--- config.mk ---
export PLATFORM = asap7
export DESIGN_NAME = exec_alu_mc_flat
export DESIGN_NICKNAME = d
export VERILOG_FILES = /design/src/rtl/exec_alu_mc_if.sv /design/src/rtl/exec_alu_mc.sv /design/src/flat_wrapper.sv
export SDC_FILE = /design/constraint.sdc
export NUM_CORES = 1
export LEC_CHECK = 0
export BUFFER_PORTS_ARGS = -buffer_cell BUFx2_ASAP7_75t_R
export CORE_ASPECT_RATIO = 0.9
export CORE_MARGIN = 3
export CORE_UTILIZATION = 56
export CORNER = TC
export CTS_CLUSTER_SIZE = 30
export DETAILED_ROUTE_END_ITERATION = 10
export HOLD_SLACK_MARGIN = 2.0
export PLACE_DENSITY_LB_ADDON = 0.15
export SLEW_MARGIN = 20
export SYNTH_ARGS = -nofsm -noshare
export SYNTH_HDL_FRONTEND = slang
export SYNTH_SLANG_ARGS = --single-unit
--- constraint.sdc ---
# times in ps, capacitances in fF
create_clock -name clk -period 535 [get_ports clk]
set_clock_uncertainty 10 [all_clocks]
set_input_delay 80.25 -clock clk [delete_from_list [all_inputs] [get_ports clk]]
set_output_delay 80.25 -clock clk [all_outputs]
set_load 1 [all_outputs]
--- src/rtl/exec_alu_mc_if.sv ---
// Handshake and operand bus for the multi-cycle execute-stage ALU.
// The master drives the op request, and the slave (the ALU) returns the registered result and flags.
interface exec_alu_mc_if #(
  parameter int WIDTH = 16
);
  logic             in_valid;
  logic             in_ready;
  logic [3:0]       op;
  logic [WIDTH-1:0] src;
  logic [WIDTH-1:0] dst;
  logic [WIDTH-1:0] in_port;
  logic             flush;
  logic             ccr_load;
  logic [2:0]       ccr_in;
  logic             out_valid;
  logic [WIDTH-1:0] result;
  logic [2:0]       ccr;
  logic             busy;

  modport master (
    output in_valid, op, src, dst, in_port, flush, ccr_load, ccr_in,
    input  in_ready, out_valid, result, ccr, busy
  );

  modport slave (
    input  in_valid, op, src, dst, in_port, flush, ccr_load, ccr_in,
    output in_ready, out_valid, result, ccr, busy
  );
endinterface

--- src/rtl/exec_alu_mc.sv ---
// Execute-stage ALU with a registered result and {C,N,Z} condition codes.
// Most ops complete in one cycle. SHL/SHR shift one bit per cycle, and MUL runs a
// WIDTH-step shift-add. The block drops in_ready while a multi-cycle op is running,
// which lets the pipeline stall.
module exec_alu_mc #(
  parameter int WIDTH = 16,
  parameter int SHW   = $clog2(WIDTH)
) (
  input logic          clk,
  input logic          rst,
  exec_alu_mc_if.slave bus
);
  localparam int CW = SHW + 1;

  localparam logic [1:0] S_IDLE  = 2'd0;
  localparam logic [1:0] S_SHIFT = 2'd1;
  localparam logic [1:0] S_MUL   = 2'd2;

  localparam logic [3:0] OP_ADD  = 4'd0;
  localparam logic [3:0] OP_SUB  = 4'd1;
  localparam logic [3:0] OP_AND  = 4'd2;
  localparam logic [3:0] OP_OR   = 4'd3;
  localparam logic [3:0] OP_NOT  = 4'd4;
  localparam logic [3:0] OP_INC  = 4'd5;
  localparam logic [3:0] OP_DEC  = 4'd6;
  localparam logic [3:0] OP_SHL  = 4'd7;
  localparam logic [3:0] OP_SHR  = 4'd8;
  localparam logic [3:0] OP_MUL  = 4'd9;
  localparam logic [3:0] OP_PASS = 4'd10;
  localparam logic [3:0] OP_IN   = 4'd11;

  localparam logic [WIDTH-1:0] ONE = WIDTH'(1);

  logic [1:0]       state_q, state_d;
  logic [CW-1:0]    cnt_q, cnt_d;
  logic [WIDTH-1:0] work_q, work_d;     // value being shifted
  logic             shl_q, shl_d;       // shift direction: 1 = left
  logic [WIDTH-1:0] mcand_q, mcand_d;   // multiplicand
  logic [WIDTH-1:0] acc_hi_q, acc_hi_d; // upper half of the 2*WIDTH product
  logic [WIDTH-1:0] acc_lo_q, acc_lo_d; // multiplier, replaced by the product's low half
  logic [WIDTH-1:0] result_q, result_d;
  logic [2:0]       ccr_q, ccr_d;       // {C,N,Z}
  logic             out_valid_q, out_valid_d;

  logic [SHW-1:0]   n_s;
  logic [WIDTH:0]   sum_s;
  logic [WIDTH:0]   psum_s;
  logic [WIDTH-1:0] fin_res_s;
  logic             fin_c_s;
  logic             fin_zn_s;
  logic             fin_cu_s;
  logic             fin_done_s;

  assign n_s           = bus.src[SHW-1:0];
  assign bus.in_ready  = (state_q == S_IDLE);
  assign bus.busy      = (state_q != S_IDLE);
  assign bus.out_valid = out_valid_q;
  assign bus.result    = result_q;
  assign bus.ccr       = ccr_q;

  // Next-state, datapath step and flag update for the accept and iterate phases.
  always_comb begin
    state_d     = state_q;
    cnt_d       = cnt_q;
    work_d      = work_q;
    shl_d       = shl_q;
    mcand_d     = mcand_q;
    acc_hi_d    = acc_hi_q;
    acc_lo_d    = acc_lo_q;
    result_d    = result_q;
    ccr_d       = ccr_q;
    out_valid_d = 1'b0;
    sum_s       = {(WIDTH+1){1'b0}};
    psum_s      = {(WIDTH+1){1'b0}};
    fin_res_s   = {WIDTH{1'b0}};
    fin_c_s     = 1'b0;
    fin_zn_s    = 1'b0;
    fin_cu_s    = 1'b0;
    fin_done_s  = 1'b0;

    case (state_q)
      S_IDLE: begin
        if (bus.in_valid && !bus.flush) begin
          case (bus.op)
            OP_ADD: begin
              sum_s      = {1'b0, bus.src} + {1'b0, bus.dst};
              fin_res_s  = sum_s[WIDTH-1:0];
              fin_c_s    = sum_s[WIDTH];
              fin_zn_s   = 1'b1;
              fin_cu_s   = 1'b1;
              fin_done_s = 1'b1;
            end
            OP_SUB: begin
              // The extra top bit of the widened difference is the borrow (dst < src).
              sum_s      = {1'b0, bus.dst} - {1'b0, bus.src};
              fin_res_s  = sum_s[WIDTH-1:0];
              fin_c_s    = sum_s[WIDTH];
              fin_zn_s   = 1'b1;
              fin_cu_s   = 1'b1;
              fin_done_s = 1'b1;
            end
            OP_AND: begin
              fin_res_s  = bus.src & bus.dst;
              fin_zn_s   = 1'b1;
              fin_done_s = 1'b1;
            end
            OP_OR: begin
              fin_res_s  = bus.src | bus.dst;
              fin_zn_s   = 1'b1;
              fin_done_s = 1'b1;
            end
            OP_NOT: begin
              fin_res_s  = ~bus.dst;
              fin_zn_s   = 1'b1;
              fin_done_s = 1'b1;
            end
            OP_INC: begin
              fin_res_s  = bus.dst + ONE;
              fin_c_s    = &bus.dst;
              fin_zn_s   = 1'b1;
              fin_cu_s   = 1'b1;
              fin_done_s = 1'b1;
            end
            OP_DEC: begin
              fin_res_s  = bus.dst - ONE;
              fin_c_s    = ~|bus.dst;
              fin_zn_s   = 1'b1;
              fin_cu_s   = 1'b1;
              fin_done_s = 1'b1;
            end
            OP_SHL, OP_SHR: begin
              if (n_s == {SHW{1'b0}}) begin
                // A zero shift leaves the value unchanged. It finishes at once and keeps C.
                fin_res_s  = bus.dst;
                fin_zn_s   = 1'b1;
                fin_done_s = 1'b1;
              end else begin
                state_d = S_SHIFT;
                cnt_d   = {1'b0, n_s};
                work_d  = bus.dst;
                shl_d   = (bus.op == OP_SHL);
              end
            end
            OP_MUL: begin
              state_d  = S_MUL;
              cnt_d    = CW'(WIDTH);
              mcand_d  = bus.src;
              acc_hi_d = {WIDTH{1'b0}};
              acc_lo_d = bus.dst;
            end
            OP_PASS: begin
              fin_res_s  = bus.src;
              fin_done_s = 1'b1;
            end
            OP_IN: begin
              fin_res_s  = bus.in_port;
              fin_done_s = 1'b1;
            end
            default: begin
              fin_res_s  = {WIDTH{1'b0}};
              fin_done_s = 1'b1;
            end
          endcase
        end else begin
          state_d = S_IDLE;
        end
      end

      S_SHIFT: begin
        if (bus.flush) begin
          state_d = S_IDLE;
        end else begin
          if (shl_q) begin
            work_d  = {work_q[WIDTH-2:0], 1'b0};
            fin_c_s = work_q[WIDTH-1];
          end else begin
            work_d  = {1'b0, work_q[WIDTH-1:1]};
            fin_c_s = work_q[0];
          end
          cnt_d = cnt_q - CW'(1);
          if (cnt_q == CW'(1)) begin
            state_d    = S_IDLE;
            fin_res_s  = work_d;
            fin_zn_s   = 1'b1;
            fin_cu_s   = 1'b1;
            fin_done_s = 1'b1;
          end else begin
            state_d = S_SHIFT;
          end
        end
      end

      S_MUL: begin
        if (bus.flush) begin
          state_d = S_IDLE;
        end else begin
          // Conditional add into a WIDTH+1-bit partial sum. The {carry, hi, lo} product then shifts right.
          if (acc_lo_q[0]) begin
            psum_s = {1'b0, acc_hi_q} + {1'b0, mcand_q};
          end else begin
            psum_s = {1'b0, acc_hi_q};
          end
          acc_hi_d = psum_s[WIDTH:1];
          acc_lo_d = {psum_s[0], acc_lo_q[WIDTH-1:1]};
          cnt_d    = cnt_q - CW'(1);
          if (cnt_q == CW'(1)) begin
            state_d    = S_IDLE;
            fin_res_s  = acc_lo_d;
            fin_c_s    = |acc_hi_d;
            fin_zn_s   = 1'b1;
            fin_cu_s   = 1'b1;
            fin_done_s = 1'b1;
          end else begin
            state_d = S_MUL;
          end
        end
      end

      default: begin
        state_d = S_IDLE;
      end
    endcase

    if (fin_done_s) begin
      result_d    = fin_res_s;
      out_valid_d = 1'b1;
      if (fin_zn_s) begin
        ccr_d[1] = fin_res_s[WIDTH-1];
        ccr_d[0] = (fin_res_s == {WIDTH{1'b0}});
      end else begin
        ccr_d[1:0] = ccr_q[1:0];
      end
      if (fin_cu_s) begin
        ccr_d[2] = fin_c_s;
      end else begin
        ccr_d[2] = ccr_q[2];
      end
    end else begin
      result_d = result_q;
    end

    // An RTI restore overrides any flags produced by an op completing on the same edge.
    if (bus.ccr_load) begin
      ccr_d = bus.ccr_in;
    end else begin
      ccr_d = ccr_d;
    end
  end

  // State, datapath and output registers. An asynchronous reset discards any partial work.
  always_ff @(posedge clk or posedge rst) begin
    if (rst) begin
      state_q     <= S_IDLE;
      cnt_q       <= {CW{1'b0}};
      work_q      <= {WIDTH{1'b0}};
      shl_q       <= 1'b0;
      mcand_q     <= {WIDTH{1'b0}};
      acc_hi_q    <= {WIDTH{1'b0}};
      acc_lo_q    <= {WIDTH{1'b0}};
      result_q    <= {WIDTH{1'b0}};
      ccr_q       <= 3'b000;
      out_valid_q <= 1'b0;
    end else begin
      state_q     <= state_d;
      cnt_q       <= cnt_d;
      work_q      <= work_d;
      shl_q       <= shl_d;
      mcand_q     <= mcand_d;
      acc_hi_q    <= acc_hi_d;
      acc_lo_q    <= acc_lo_d;
      result_q    <= result_d;
      ccr_q       <= ccr_d;
      out_valid_q <= out_valid_d;
    end
  end
endmodule

--- src/flat_wrapper.sv ---
// flat-port wrapper written by rule: the top's interface ports become plain ports
module exec_alu_mc_flat 
#(
  parameter int WIDTH = 16,
  parameter int SHW   = $clog2(WIDTH)
)
  (clk, rst, bus_in_valid, bus_op, bus_src, bus_dst, bus_in_port, bus_flush, bus_ccr_load, bus_ccr_in, bus_in_ready, bus_out_valid, bus_result, bus_ccr, bus_busy);
  exec_alu_mc_if #(.WIDTH(WIDTH)) bus_i ();
  input logic clk;
  input logic rst;
  input wire logic [$bits(bus_i.in_valid)-1:0] bus_in_valid;
  input wire logic [$bits(bus_i.op)-1:0] bus_op;
  input wire logic [$bits(bus_i.src)-1:0] bus_src;
  input wire logic [$bits(bus_i.dst)-1:0] bus_dst;
  input wire logic [$bits(bus_i.in_port)-1:0] bus_in_port;
  input wire logic [$bits(bus_i.flush)-1:0] bus_flush;
  input wire logic [$bits(bus_i.ccr_load)-1:0] bus_ccr_load;
  input wire logic [$bits(bus_i.ccr_in)-1:0] bus_ccr_in;
  output wire logic [$bits(bus_i.in_ready)-1:0] bus_in_ready;
  output wire logic [$bits(bus_i.out_valid)-1:0] bus_out_valid;
  output wire logic [$bits(bus_i.result)-1:0] bus_result;
  output wire logic [$bits(bus_i.ccr)-1:0] bus_ccr;
  output wire logic [$bits(bus_i.busy)-1:0] bus_busy;
  assign bus_i.in_valid = bus_in_valid;
  assign bus_i.op = bus_op;
  assign bus_i.src = bus_src;
  assign bus_i.dst = bus_dst;
  assign bus_i.in_port = bus_in_port;
  assign bus_i.flush = bus_flush;
  assign bus_i.ccr_load = bus_ccr_load;
  assign bus_i.ccr_in = bus_ccr_in;
  assign bus_in_ready = bus_i.in_ready;
  assign bus_out_valid = bus_i.out_valid;
  assign bus_result = bus_i.result;
  assign bus_ccr = bus_i.ccr;
  assign bus_busy = bus_i.busy;
  exec_alu_mc #(.WIDTH(WIDTH), .SHW(SHW)) u_core (.clk(clk), .rst(rst), .bus(bus_i));
endmodule
# After elaboration in Yosys (flattened, before gate mapping)
# Index checks and enable logic that the tools add are counted.
totals:
  register_bits: 92
  out_inout_bits: 22
  elab_cells: 137
op_classes:
  add_sub_neg: 6
  n_eq_ne: 25
  mux: 62
  n_bitwise: 4
  reduce_logical: 29
op_table:
  columns: ["op", "count"]
  rows:
  - ["2-to-1 mux 16 bit", 17]
  - ["case mux 16 bit (10 select lines)", 1]
  - ["case mux 16 bit (2 select lines)", 3]
  - ["2-to-1 mux 17 bit", 3]
  - ["case mux 16 bit (3 select lines)", 1]
  - ["adder 16 x 16 -> 17 bit", 2]
  - ["OR reduction 16 bit", 2]
  - ["case mux 5 bit (2 select lines)", 2]
  - ["subtractor 16 x 16 -> 17 bit", 1]
  - ["adder 16 x 1 -> 16 bit (second input constant)", 1]
  - ["AND 16 bit", 1]
  - ["equality test 4 x 3 -> 1 bit (second input constant)", 4]
  - ["equality test 4 bit (second input constant)", 4]
  - ["logical NOT 16 bit", 1]
  - ["NOT 16 bit", 1]
  - ["bitwise OR 16 bit", 1]
  - ["AND reduction 16 bit", 1]
  - ["subtractor 16 x 1 -> 16 bit (second input constant)", 1]
  - ["2-to-1 mux 1 bit", 15]
  - ["2-to-1 mux 5 bit", 3]
  - ["nonzero test 2 bit", 7]
  - ["2-to-1 mux 2 bit", 6]
  - ["case mux 1 bit (2 select lines)", 5]
  - ["AND reduction 5 bit", 2]
  - ["27 further kinds", 41]

# Logic depth before layout (Yosys ltp)
# Gate-level depths: netlist (run 1).
logic_depth:
  depth_word: 11
  ltp_mapped: 17

# Least setup slack after synthesis (run 1)
# No wires, ideal clock.
synth_path:
  path_kind: "input -> register"
  start: "in bus_op[1]"
  end: "reg u_core.ccr_q[0], in the netlist u_core.bus.ccr[0]"
  setup_time_ps: 18.8
  arrival_time_ps: 574.4
  required_time_ps: 506.2
  slack_ps: -68.2
  path_stages: 17
  path_buffers: 3
  cell_sequence: "BUFx6f > AND4x1 > BUFx6f > INVx4 > BUFx12f > FAx1 > OR4x1 > AND5x1 > OAI22x1 > XNOR2x2 > OA211x2 > OA211x2 > OA22x2 > AND5x1 > AND5x1 > AND5x1 > OA21x2"
synth_via:
  elab_chain_len: 9
  elab_cells_between_ends: 30
synth_rtl:
  columns: ["element", "line", "text"]
  rows:
  - ["start: declaration", "flat_wrapper.sv:12", "input wire logic [$bits(bus_i.op)-1:0] bus_op;"]
  - ["equality test 4 bit or equality test 4 x 3 -> 1 bit (tied branches)", "exec_alu_mc.sv:84", "case (bus.op)"]
  - ["OR reduction 2 bit", "exec_alu_mc.sv:84", null]
  - ["case mux 16 bit (10 select lines)", "exec_alu_mc.sv:84", null]
  - ["2-to-1 mux 16 bit", "exec_alu_mc.sv:83", "if (bus.in_valid && !bus.flush) begin"]
  - ["case mux 16 bit (3 select lines)", "exec_alu_mc.sv:81", "case (state_q)"]
  - ["logical NOT 16 bit", "exec_alu_mc.sv:229", "ccr_d[0] = (fin_res_s == {WIDTH{1'b0}});"]
  - ["2-to-1 mux 2 bit", "exec_alu_mc.sv:227", "if (fin_zn_s) begin"]
  - ["2-to-1 mux 3 bit", "exec_alu_mc.sv:224", "if (fin_done_s) begin"]
  - ["2-to-1 mux 3 bit", "exec_alu_mc.sv:243", "if (bus.ccr_load) begin"]
  - ["end signal: assignment", "exec_alu_mc.sv:272", "ccr_q <= ccr_d;"]
  - ["end: declaration", "exec_alu_mc.sv:42", "logic [2:0] ccr_q, ccr_d;"]
# Several ways; a longest one is shown, not always the timed one. The select of a mux whose other input is x is not followed.
# A chain may end at the register's enable or synchronous reset.

# Final worst setup path (run 1)
layout_path:
  start: "reg u_core.mcand_q[0]"
  end: "reg u_core.ccr_q[2], in the netlist u_core.bus.ccr[2]"
layout_via:
  elab_chain_len: 11
layout_rtl:
  columns: ["element", "line", "text"]
  rows:
  - ["start: declaration", "exec_alu_mc.sv:38", "logic [WIDTH-1:0] mcand_q, mcand_d;"]
  - ["start signal: assignment", "exec_alu_mc.sv:257", "mcand_q <= {WIDTH{1'b0}};"]
  - ["start signal: assignment", "exec_alu_mc.sv:268", "mcand_q <= mcand_d;"]
  - ["adder 16 x 16 -> 17 bit", "exec_alu_mc.sv:199", "psum_s = {1'b0, acc_hi_q} + {1'b0, mcand_q};"]
  - ["2-to-1 mux 17 bit", "exec_alu_mc.sv:198", "if (acc_lo_q[0]) begin"]
  - ["2-to-1 mux 17 bit", "exec_alu_mc.sv:194", "if (bus.flush) begin"]
  - ["2-to-1 mux 17 bit", "exec_alu_mc.sv:81", null]
  - ["OR reduction 16 bit", "exec_alu_mc.sv:209", "fin_c_s = |acc_hi_d;"]
  - ["2-to-1 mux 1 bit", "exec_alu_mc.sv:206", "if (cnt_q == CW'(1)) begin"]
  - ["2-to-1 mux 1 bit", "exec_alu_mc.sv:194", null]
  - ["case mux 1 bit (3 select lines)", "exec_alu_mc.sv:81", null]
  - ["2-to-1 mux 1 bit", "exec_alu_mc.sv:233", "if (fin_cu_s) begin"]
  - ["2-to-1 mux 3 bit", "exec_alu_mc.sv:224", null]
  - ["2-to-1 mux 3 bit", "exec_alu_mc.sv:243", null]
# Every way passes these cells. The select of a mux whose other input is x is not followed.

==> results of run 1 <==
routing by layer:
metal	share of wire, %	routed length (um)	GRT usage (%)
M2	35	1470	23.7
M6	0	0	0
M5	3.1	130	1.98
M7	0	0	0
M4	17	721	4.33
M3	44	1860	17.9
metrics by stage:
stage	cells	instance area [um2]	setup slack [ps]	utilization, %
after floorplan	1300	152	-44.7	-
after global placement	1491	162	-33.3	62.6
after detailed placement	1491	162	-31.9	62.6
after CTS	1508	164	5.38	63.6
after global routing	1509	164	1.13	63.6
final	1509	164	13.4	63.6
cell type report:
type	count	area (um2)
fill	1502	93.8
multi-input combinational	915	101
tap	112	3.27
clock buffer	9	0.919
sequential	92	34.9
timing repair buffer	168	13.8
clock inverter	7	1.46
inverter	114	5.13
tie	92	4.02
registers in the layout (all words and copies together), names as in the netlist:
register / count
u_core.bus.result: 16
u_core.state_q: 2
u_core.bus.out_valid: 1
u_core.shl_q: 1
u_core.mcand_q: 16
u_core.cnt_q: 5
u_core.acc_lo_q: 16
u_core.bus.ccr: 3
u_core.acc_hi_q: 16
u_core.work_q: 16
worst min path at each step:
| stage | from | end | slack [ps] | cells past startpoint |
|---|---|---|---|---|
| after floorplan | u_core.bus.result[6]$_DFFE_PP0P_ | u_core.bus.result[6]$_DFFE_PP0P_ | 45 | 1 |
| after global placement | u_core.bus.result[3]$_DFFE_PP0P_ | u_core.bus.result[3]$_DFFE_PP0P_ | 46 | 1 |
| after detailed placement | u_core.bus.result[1]$_DFFE_PP0P_ | u_core.bus.result[1]$_DFFE_PP0P_ | 47 | 1 |
| after CTS | bus_src[5] | u_core.mcand_q[5]$_DFFE_PP0P_ | 28 | 2 |
| after global routing | bus_src[5] | u_core.mcand_q[5]$_DFFE_PP0P_ | 27 | 2 |
| final | bus_src[5] | u_core.mcand_q[5]$_DFFE_PP0P_ | 30 | 2 |
power by group:
part	switching [mW]	total (mW)	internal (mW)
clock network	0.0902	0.132	0.0418
registers	0.0775	0.337	0.260
logic	0.285	0.624	0.339
total	0.453	1.09	0.641
cells in the final DEF (no fill, tap or decap), types with 3 or more instances in the layout:
cell,netlist,layout
OAI21x1_ASAP7_75t_R,33,33
MAJx2_ASAP7_75t_R,36,36
AOI21x1_ASAP7_75t_R,16,16
OR3x1_ASAP7_75t_R,38,38
INVx2_ASAP7_75t_R,3,3
AO22x1_ASAP7_75t_R,14,14
OA21x2_ASAP7_75t_R,79,79
AO221x1_ASAP7_75t_R,18,18
BUFx6f_ASAP7_75t_R,6,5
AO21x1_ASAP7_75t_R,119,119
BUFx3_ASAP7_75t_R,8,82
OR4x1_ASAP7_75t_R,18,18
OR2x2_ASAP7_75t_R,30,30
NAND2x1_ASAP7_75t_R,106,106
AOI221x1_ASAP7_75t_R,3,3
BUFx2_ASAP7_75t_R,71,81
OA22x2_ASAP7_75t_R,9,9
NAND3x1_ASAP7_75t_R,4,4
AND5x1_ASAP7_75t_R,14,14
FAx1_ASAP7_75t_R,5,5
OA31x2_ASAP7_75t_R,5,5
NOR2x1_ASAP7_75t_R,47,47
AOI22x1_ASAP7_75t_R,7,7
OR5x1_ASAP7_75t_R,9,9
AO222x2_ASAP7_75t_R,8,8
XOR2x2_ASAP7_75t_R,29,29
AND3x1_ASAP7_75t_R,42,42
OAI22x1_ASAP7_75t_R,10,10
NOR3x1_ASAP7_75t_R,4,4
AND2x2_ASAP7_75t_R,66,66
TIEHIx1_ASAP7_75t_R,1,92
AND4x1_ASAP7_75t_R,20,20
AOI211x1_ASAP7_75t_R,7,7
OA211x2_ASAP7_75t_R,37,37
XNOR2x2_ASAP7_75t_R,53,53
INVx1_ASAP7_75t_R,110,109
AO32x1_ASAP7_75t_R,17,17
DFFASRHQNx1_ASAP7_75t_R,92,92
BUFx4_ASAP7_75t_R,0,9
what timing repair did:
action,CTS,global route
resized for setup,0,0
pin swaps,0,3
setup buffers,1,1
hold buffers,0,0
hold endpoints to repair,0,0
setup endpoints to repair,1,1
logic make-up (layout without fill, tap and decap cells):
kind of cell,count (synthesis),count (layout),share of synthesized area (%)
AND/OR/NAND/NOR,402,402,25.1
buffers and inverters,201,298,8.26
adder cells (fa/ha/maj),41,41,3.89
AO/OA/AOI/OAI,388,388,30.0
other,1,92,0.0296
flip-flops,92,92,23.6
XOR/XNOR,84,84,9.13
==> results.sh, run 1 <==
export IMPL_run_status="complete, no violations"
export IMPL_cts_max_path_buffers=2
export IMPL_ys_top_cells_by_area="DFFASRHQNx1_ASAP7_75t_R (24%), AO21x1_ASAP7_75t_R (7.0%), NAND2x1_ASAP7_75t_R (6.3%)"
export IMPL_detail_route_antenna_nets=0
export IMPL_drt_pass1_iterations=4
export IMPL_synth_seq_area_share_pct=23.6
export IMPL_timing_critical_path_max_delay_family="compound AO/OA/AOI/OAI gates"
export IMPL_critical_path_required_ps=591
export IMPL_cellLeakagePower_nw=126
export IMPL_worst_skew_pair_late_latency_ps=71
export IMPL_synth_cell_count_leaders="AO21x1_ASAP7_75t_R (119), INVx1_ASAP7_75t_R (110), NAND2x1_ASAP7_75t_R (106), DFFASRHQNx1_ASAP7_75t_R (92), OA21x2_ASAP7_75t_R (79)"
export IMPL_cp_arrival_ps=577
export IMPL_ys_flop_type="DFFASRHQNx1_ASAP7_75t_R"
export IMPL_worst_slew_pin_transition_ps=225
export IMPL_critical_path_depth_in_cells=15
export IMPL_slew_limit_headroom_pct=29.7
export IMPL_portBuffers=81
export IMPL_power_density_cells_nw_per_um2=6660
export IMPL_route_detailed_wl_per_inst_um=2.78
export IMPL_setup_total_negative_slack_ps=0
export IMPL_dp_hpwl_mm=3.33
export IMPL_gr_usage_all_layers_pct=9.79
export IMPL_synth_seq_cells=92
export IMPL_clock_sinks=92
export IMPL_min_path_type="in -> reg"
export IMPL_synth_async_reset_ratio_pct=100
export IMPL_setup_violations=0
export IMPL_core_area_um2=258
export IMPL_setup_reg_to_reg_worst_slack_ps=13
export IMPL_initial_utilization_pct=57.3
export IMPL_boundary_pins=82
export IMPL_grt_ovfl_total=0
export IMPL_setup_worst_path_class="reg -> reg"
export IMPL_netlist_area_um2=148
export IMPL_rsz0062_at_grt="false"
export IMPL_final_min_period_over_clock_period_pct=97.5
export IMPL_crit_top_cell="OA21x2_ASAP7_75t_R"
export IMPL_cpMaxStageDelayCell="DFFASRHQNx1_ASAP7_75t_R"
export IMPL_fp_dieArea_um2=495
export IMPL_die_width_um=23.1
export IMPL_worst_hold_slack_after_final_layout_ps=30.1
export IMPL_syn_instance_count=1209
export IMPL_detail_route_iter0_violations=424
export IMPL_drive_above_1_share_pct=39.4
export IMPL_reg2reg_depth=15
export IMPL_remaining_drc_errors=0
export IMPL_capturing_point_of_the_worst_reg2reg_path="u_core.bus.ccr[2]$_DFFE_PP0P_"
export IMPL_tritoncts="built"
export IMPL_crit_path_end="u_core.bus.ccr[2]$_DFFE_PP0P_"
export IMPL_vdd_drop_max_uv=2480
export IMPL_row_count=56
export IMPL_worstSetupEndpointType="flop"
export IMPL_die_height_um=21.4
export IMPL_maxSlewViolCount=0
export IMPL_rr_startpoint="u_core.mcand_q[0]$_DFFE_PP0P_"
export IMPL_place_gp_congestion=0.627
export IMPL_drv_max_cap_violation_count=0
export IMPL_hold_viol_final=0
export IMPL_grt_pass1_vias=10750
export IMPL_cp_cell_sequence="NOR2x1 > FAx1 > INVx1 > FAx1 > MAJx2 > OA221x2 > OA21x2 > OA21x2 > OA21x2 > OA21x2 > XOR2x2 > AND2x2 > XNOR2x2 > OR5x1 > AO21x1"
export IMPL_maxClockFrequency_mhz=1920
export IMPL_fin_crit_ps=522
export IMPL_ctsHtreeMaxLevel=3
export IMPL_drt_wl_total_mm=4.19
export IMPL_worst_path_buf_inv=1
export IMPL_fin_nets=1457
export IMPL_post_synth_top_area_cell="DFFASRHQNx1_ASAP7_75t_R"
export IMPL_vias_per_cell=8.42
export IMPL_worstPathMaxFanout=3
export IMPL_clk_pin_slew_ps=35
export IMPL_yosysMostFrequentCell="AO21x1_ASAP7_75t_R"
export IMPL_cpPeakStageDelay_ps=70
export IMPL_area_delta_synth_final_pct=11.1
export IMPL_yosys_warnings=1
export IMPL_synthDominantCellAreaShare_pct=23.6
export IMPL_finalPower_mw=1.09
export IMPL_start_kind="flop"
export IMPL_cp_startpoint="u_core.mcand_q[0]$_DFFE_PP0P_"
export IMPL_cts_buffers=9
export IMPL_netlist_cell_type_count=49
export IMPL_grt_max_degree=66
export IMPL_grt_pass1_wl_mm=6.19
export IMPL_via_count=12707
export IMPL_clock_tree_root_cell="BUFx4_ASAP7_75t_R"
export IMPL_syn_area_per_cell_um2=0.122
export IMPL_insertedDiodeCount=0
Note: power is estimated with default switching activity, not from simulation.
==> inputs of run 2 (changes only) <==
--- a/config.mk
+++ b/config.mk
@@ -13,7 +13,7 @@
 export CTS_CLUSTER_SIZE = 30
 export DETAILED_ROUTE_END_ITERATION = 10
 export HOLD_SLACK_MARGIN = 2.0
-export PLACE_DENSITY_LB_ADDON = 0.15
+export PLACE_DENSITY = 0.82
 export SLEW_MARGIN = 20
 export SYNTH_ARGS = -nofsm -noshare
 export SYNTH_HDL_FRONTEND = slang
==> run 2 against run 1 <==
Worst setup slack barely moved. Combinational power shrank 0.6%. Total power decreased by 1.3%. Utilization shrank 0.48 points. Register-to-register slack about the same. Global-route usage decreased by 0.44 points. Wire length down 4.6%. First-iteration DRC count is 9.7% lower. Largest cell class unchanged.
==> results.sh, run 2 (same netlist as run 1, synthesis figures left out) <==
export IMPL_tritoncts="built"
export IMPL_power_density_cells_nw_per_um2=6620
export IMPL_ctsResizeCount=0
export IMPL_worst_skew_pair_late_latency_ps=69
export IMPL_timing_final_ws_setup_ps=13.5
export IMPL_power_frac_seq_pct=31.4
export IMPL_drv_max_cap_violation_count=0
export IMPL_worst_slew_pin_transition_ps=194
export IMPL_initial_utilization_pct=57.3
export IMPL_grt_pass1_wl_mm=5.96
export IMPL_critical_path_depth_in_cells=15
export IMPL_insertedDiodeCount=0
export IMPL_maxClockFrequency_mhz=1920
export IMPL_grt_ovfl_total=0
export IMPL_setup_violations=0
export IMPL_cts_max_path_buffers=2
export IMPL_dp_cells=1484
export IMPL_grt_m2_usage_pct=22.4
export IMPL_grt_util_m3_pct=17.1
export IMPL_cp_cell_sequence="NOR2x1 > FAx1 > INVx1 > FAx1 > MAJx2 > OA221x2 > OA31x2 > OA21x2 > OA21x2 > OA21x2 > XOR2x2 > AND2x2 > XNOR2x2 > OR5x1 > AO21x1"
export IMPL_final_min_period_over_clock_period_pct=97.5
export IMPL_clock_sinks=92
export IMPL_cellLeakagePower_nw=125
export IMPL_die_height_um=21.4
export IMPL_fin_nets=1450
export IMPL_drt_wl_total_mm=3.99
export IMPL_mostFrequentLayoutCell="AO21x1_ASAP7_75t_R"
export IMPL_post_route_util_pct=63.1
export IMPL_grt_pass1_vias=10762
export IMPL_start_kind="flop"
export IMPL_dp_hpwl_mm=3.17
export IMPL_critical_path_required_ps=587
export IMPL_slew_limit_headroom_pct=39.4
export IMPL_worstSetupEndpointType="flop"
export IMPL_setup_total_negative_slack_ps=0
export IMPL_route_detailed_wl_per_inst_um=2.66
export IMPL_layout_common_cells="AO21x1_ASAP7_75t_R (119), INVx1_ASAP7_75t_R (109), NAND2x1_ASAP7_75t_R (106), DFFASRHQNx1_ASAP7_75t_R (92), TIEHIx1_ASAP7_75t_R (92)"
export IMPL_drive_above_1_share_pct=39.1
export IMPL_hold_viol_final=0
export IMPL_fp_dieArea_um2=495
export IMPL_cts_buffers=9
export IMPL_finalPower_mw=1.08
export IMPL_run_status="complete, no violations"
export IMPL_power_frac_comb_pct=57.4
export IMPL_remaining_drc_errors=0
export IMPL_ctsHtreeMaxLevel=3
export IMPL_power_switching_fraction_pct=40.2
export IMPL_grt_max_degree=93
export IMPL_power_switching_mw=0.433
export IMPL_fin_crit_ps=522
export IMPL_timing_critical_path_max_delay_family="compound AO/OA/AOI/OAI gates"
export IMPL_cp_arrival_ps=573
export IMPL_reg2reg_depth=15
export IMPL_post_cts_hold_buffer_count=0
export IMPL_boundary_pins=82
export IMPL_detail_route_antenna_nets=0
export IMPL_post_cts_setup_buffers=0
export IMPL_detail_route_iter0_violations=383
export IMPL_busiest_layer="M2"
export IMPL_worst_path_buf_inv=1
export IMPL_vdd_drop_max_uv=2530
export IMPL_drt_pass1_iterations=4
export IMPL_core_area_um2=258
export IMPL_via_count=12550
export IMPL_crit_top_cell="OA21x2_ASAP7_75t_R"
export IMPL_clk_pin_slew_ps=29
export IMPL_share_clk_of_total_power_pct=11.2
export IMPL_final_cells=1502
export IMPL_row_count=56
export IMPL_area_delta_synth_final_pct=10.2
export IMPL_dp_slack_ps=-30.2
export IMPL_groute_layer_m4_usage_pct=4.11
export IMPL_cpMaxStageDelayCell="DFFASRHQNx1_ASAP7_75t_R"
export IMPL_maxSlewViolCount=0
export IMPL_worstPathMaxFanout=3
export IMPL_die_width_um=23.1
export IMPL_gr_usage_all_layers_pct=9.34
export IMPL_cpPeakStageDelay_ps=68
export IMPL_clock_tree_root_cell="BUFx4_ASAP7_75t_R"
export IMPL_portBuffers=81
export IMPL_setup_worst_path_class="reg -> reg"
export IMPL_place_gp_congestion=0.629
export IMPL_internal_power_mw=0.646
export IMPL_vias_per_cell=8.36
export IMPL_min_path_type="in -> async"
run 2: final cells by class:
| type | instances | area [um2] |
|---|---|---|
| multi-input cells | 915 | 101 |
| fillers | 1361 | 95.1 |
| flip-flops and latches | 92 | 34.9 |
| repair buffers | 161 | 13.3 |
| inverters | 114 | 5.13 |
| tie cells | 92 | 4.02 |
| well taps | 112 | 3.27 |
| clock buffers | 11 | 1.27 |
| clock inverters | 5 | 0.423 |
run 2: per-stage QoR:
stage               area [um2]  hold WS [ps]
global placement           161          46.5
global route               163          29.9
finish                     163          33.3
detailed placement         161          46.9
floorplan                  152          44.7
CTS                        163          33.6
run 2: per-layer routing:
| layer | up-vias | routed length, um |
|---|---|---|
| M1 | 4536 | - |
| M2 | 6693 | 1350 |
| M3 | 1217 | 1770 |
| M4 | 100 | 758 |
| M5 | 4 | 115 |
| M6 | 0 | 2 |
| M7 | - | 0 |
run 2: power by group through the flow:
stage               combinational [mW]  sequential [mW]  clock (mW)
floorplan                        0.556            0.321           0
global placement                 0.605            0.342           0
detailed placement               0.612            0.343           0
CTS                              0.614            0.338       0.121
global route                     0.643            0.344       0.127
finish                           0.620            0.339       0.120
run 2: final timing paths:
kind / endpoint / slack, ps / from
setup / recovery: u_core.bus.ccr[2]$_DFFE_PP0P_ / 13 / u_core.acc_hi_q[0]$_DFFE_PP0P_
setup reg to reg: u_core.bus.ccr[2]$_DFFE_PP0P_ / 13 / u_core.acc_hi_q[0]$_DFFE_PP0P_
hold / removal: u_core.bus.result[10]$_DFFE_PP0P_ / 33 / rst
hold reg to reg: u_core.bus.result[4]$_DFFE_PP0P_ / 45 / u_core.bus.result[4]$_DFFE_PP0P_
max in group asynchronous: u_core.mcand_q[2]$_DFFE_PP0P_ / 416 / rst
min in group clk: u_core.mcand_q[5]$_DFFE_PP0P_ / 34 / bus_src[5]
run 2: worst min-delay path, cell delays in order:
cell	delay [ps]
BUFx2_ASAP7_75t_R	17
INVx3_ASAP7_75t_R	6
BUFx6f_ASAP7_75t_R	47
==> inputs of run 3 (changes only) <==
--- a/config.mk
+++ b/config.mk
@@ -10,6 +10,7 @@
 export CORE_MARGIN = 3
 export CORE_UTILIZATION = 56
 export CORNER = TC
+export CTS_CLUSTER_DIAMETER = 25
 export CTS_CLUSTER_SIZE = 30
 export DETAILED_ROUTE_END_ITERATION = 10
 export HOLD_SLACK_MARGIN = 2.0
==> constraint.sdc (replaced) <==
# times in ps, capacitances in fF
create_clock -name clk -period 440 [get_ports clk]
set_clock_uncertainty 10 [all_clocks]
set_input_delay 44 -clock clk [delete_from_list [all_inputs] [get_ports clk]]
set_output_delay 44 -clock clk [all_outputs]
set_load 1 [all_outputs]
==> run 3 against run 2 <==
The flow now finishes with violations (setup timing). Critical path depth is the same. Largest cell class unchanged. Register-to-register slack worse by 84 ps. Fmax increased by 2.1%. Sequential power up 15%. Utilization is 5.7 points higher. Cell area grew 9.0%. Via count rose by 7.7%. Sequential share of layout area down 1.8 points. First-iteration DRC count up 35%. Total power is 33% higher.
==> results.sh, run 3 (same netlist as run 1, synthesis figures left out) <==
export IMPL_run_status="finished, violations left"
export IMPL_violations_in_the_final_reports="setup timing"
export IMPL_mostFrequentLayoutCell="BUFx3_ASAP7_75t_R"
export IMPL_detail_route_iter0_violations=518
export IMPL_insertedDiodeCount=0
export IMPL_core_area_um2=258
export IMPL_grt_max_degree=68
export IMPL_drv_max_cap_violation_count=0
export IMPL_post_route_util_pct=68.9
export IMPL_setup_reg_to_reg_worst_slack_ps=-71
export IMPL_slew_limit_headroom_pct=20.1
export IMPL_finalPower_mw=1.43
export IMPL_portBuffers=81
export IMPL_rsz0062_at_grt="true"
export IMPL_worst_skew_pair_late_latency_ps=69
export IMPL_remaining_drc_errors=0
export IMPL_vias_per_cell=8.15
export IMPL_area_delta_synth_final_pct=20.2
export IMPL_worst_slew_pin_transition_ps=256
export IMPL_setup_worst_path_class="reg -> reg"
export IMPL_drt_wl_total_mm=4.22
export IMPL_final_min_period_over_clock_period_pct=116
export IMPL_timing_final_ws_setup_ps=-70.6
export IMPL_layout_common_cells="BUFx3_ASAP7_75t_R (215), AO21x1_ASAP7_75t_R (119), INVx1_ASAP7_75t_R (108), NAND2x1_ASAP7_75t_R (106)"
export IMPL_maxClockFrequency_mhz=1960
export IMPL_gr_usage_all_layers_pct=9.83
export IMPL_ctsHtreeMaxLevel=3
export IMPL_routed_wl_m4_um=813
export IMPL_reg2reg_depth=15
export IMPL_die_height_um=21.4
export IMPL_drive_above_1_share_pct=45.5
export IMPL_start_kind="flop"
export IMPL_boundary_pins=82
export IMPL_worst_hold_slack_after_final_layout_ps=0.0212
export IMPL_grt_ovfl_total=0
export IMPL_fin_crit_ps=511
export IMPL_detail_route_antenna_nets=0
export IMPL_tritoncts="built"
export IMPL_initial_utilization_pct=57.3
export IMPL_critical_path_required_ps=494
export IMPL_fp_dieArea_um2=495
export IMPL_via_count=13511
export IMPL_drt_pass1_iterations=4
export IMPL_hold_viol_final=0
export IMPL_vdd_drop_max_uv=3720
export IMPL_dp_hpwl_mm=3.44
export IMPL_maxSlewViolCount=0
export IMPL_grt_pass1_vias=11596
export IMPL_drt_m2_wl_mm=1.30
export IMPL_clock_tree_root_cell="BUFx4_ASAP7_75t_R"
export IMPL_dp_slack_ps=-82.9
export IMPL_cellLeakagePower_nw=147
export IMPL_place_gp_congestion=0.642
export IMPL_fin_nets=1606
export IMPL_power_density_cells_nw_per_um2=8080
export IMPL_die_width_um=23.1
export IMPL_dp_cells=1626
export IMPL_worstSetupEndpointType="flop"
export IMPL_rr_startpoint="u_core.mcand_q[0]$_DFFE_PP0P_"
export IMPL_row_count=56
export IMPL_cts_buffers=9
export IMPL_route_detailed_wl_per_inst_um=2.54
export IMPL_capturing_point_of_the_worst_reg2reg_path="u_core.bus.ccr[2]$_DFFE_PP0P_"
export IMPL_setup_violations=8
export IMPL_final_cells=1658
export IMPL_cts_max_path_buffers=2
export IMPL_cp_arrival_ps=565
export IMPL_wl_m3_mm=1.95
export IMPL_clk_pin_slew_ps=27
export IMPL_grt_pass1_wl_mm=6.29
export IMPL_worstPathMaxFanout=3
export IMPL_clock_sinks=92
export IMPL_min_path_type="in -> async"
==> run 3: worst max-delay path by stage <==
stage                                    endpoint  slack (ps)                           start
floorplan           u_core.bus.ccr[0]$_DFFE_PP0P_        -103                       bus_op[1]
global placement    u_core.bus.ccr[0]$_DFFE_PP0P_         -81                       bus_op[3]
detailed placement  u_core.bus.ccr[0]$_DFFE_PP0P_         -83                       bus_op[3]
CTS                 u_core.bus.ccr[2]$_DFFE_PP0P_         -65   u_core.mcand_q[0]$_DFFE_PP0P_
global route        u_core.bus.ccr[2]$_DFFE_PP0P_         -79  u_core.acc_hi_q[0]$_DFFE_PP0P_
finish              u_core.bus.ccr[2]$_DFFE_PP0P_         -71   u_core.mcand_q[0]$_DFFE_PP0P_
==> run 3: where the power goes <==
part	switching (mW)	internal (mW)	leakage (nW)
registers	0.0732	0.316	16.1
logic	0.395	0.504	129
clock network	0.0862	0.0598	1.97
total	0.555	0.880	147
==> run 3: per-stage QoR <==
step	area, um2	setup TNS (ps)
2_1_floorplan	152	-246
4_1_cts	177	-203
3_3_place_gp	174	-325
3_5_place_dp	174	-384
5_1_grt	178	-313
6_report	178	-257
==> run 3: critical path, stage by stage, from the launching register on <==
cell and delay, ps:
DFFASRHQNx1_ASAP7_75t_R 68, NOR2x1_ASAP7_75t_R 20, FAx1_ASAP7_75t_R 28, INVx1_ASAP7_75t_R 22
FAx1_ASAP7_75t_R 26, MAJx2_ASAP7_75t_R 36, OA221x2_ASAP7_75t_R 39, OA31x2_ASAP7_75t_R 26
OA21x2_ASAP7_75t_R 26, OA21x2_ASAP7_75t_R 28, OA21x2_ASAP7_75t_R 25, XOR2x2_ASAP7_75t_R 33
AND2x4_ASAP7_75t_R 19, XNOR2x2_ASAP7_75t_R 35, OR5x1_ASAP7_75t_R 45, AO21x1_ASAP7_75t_R 22
==> run 3: timing repair <==
action,4_1_cts,5_1_grt
setup buffers,8,3
gates resized for setup,9,6
hold endpoints to repair,4,1
hold buffers,4,1
pin swaps,21,14
setup endpoints to repair,8,8
==> run 3: layer usage <==
layer	GRT usage, %	share of wire (%)
M2	22.9	31
M3	18.9	46
M4	3.69	19
M5	2.43	3.7
M6	0	0.024
M7	0	0
==> run 3: cell type report <==
type / count / area, um2
timing repair buffer: 317 / 27.8
inverter: 114 / 5.18
tie: 92 / 4.02
fill: 1348 / 80.4
tap: 112 / 3.27
clock inverter: 3 / 0.248
clock buffer: 13 / 1.41
sequential: 92 / 34.9
multi-input combinational: 915 / 101
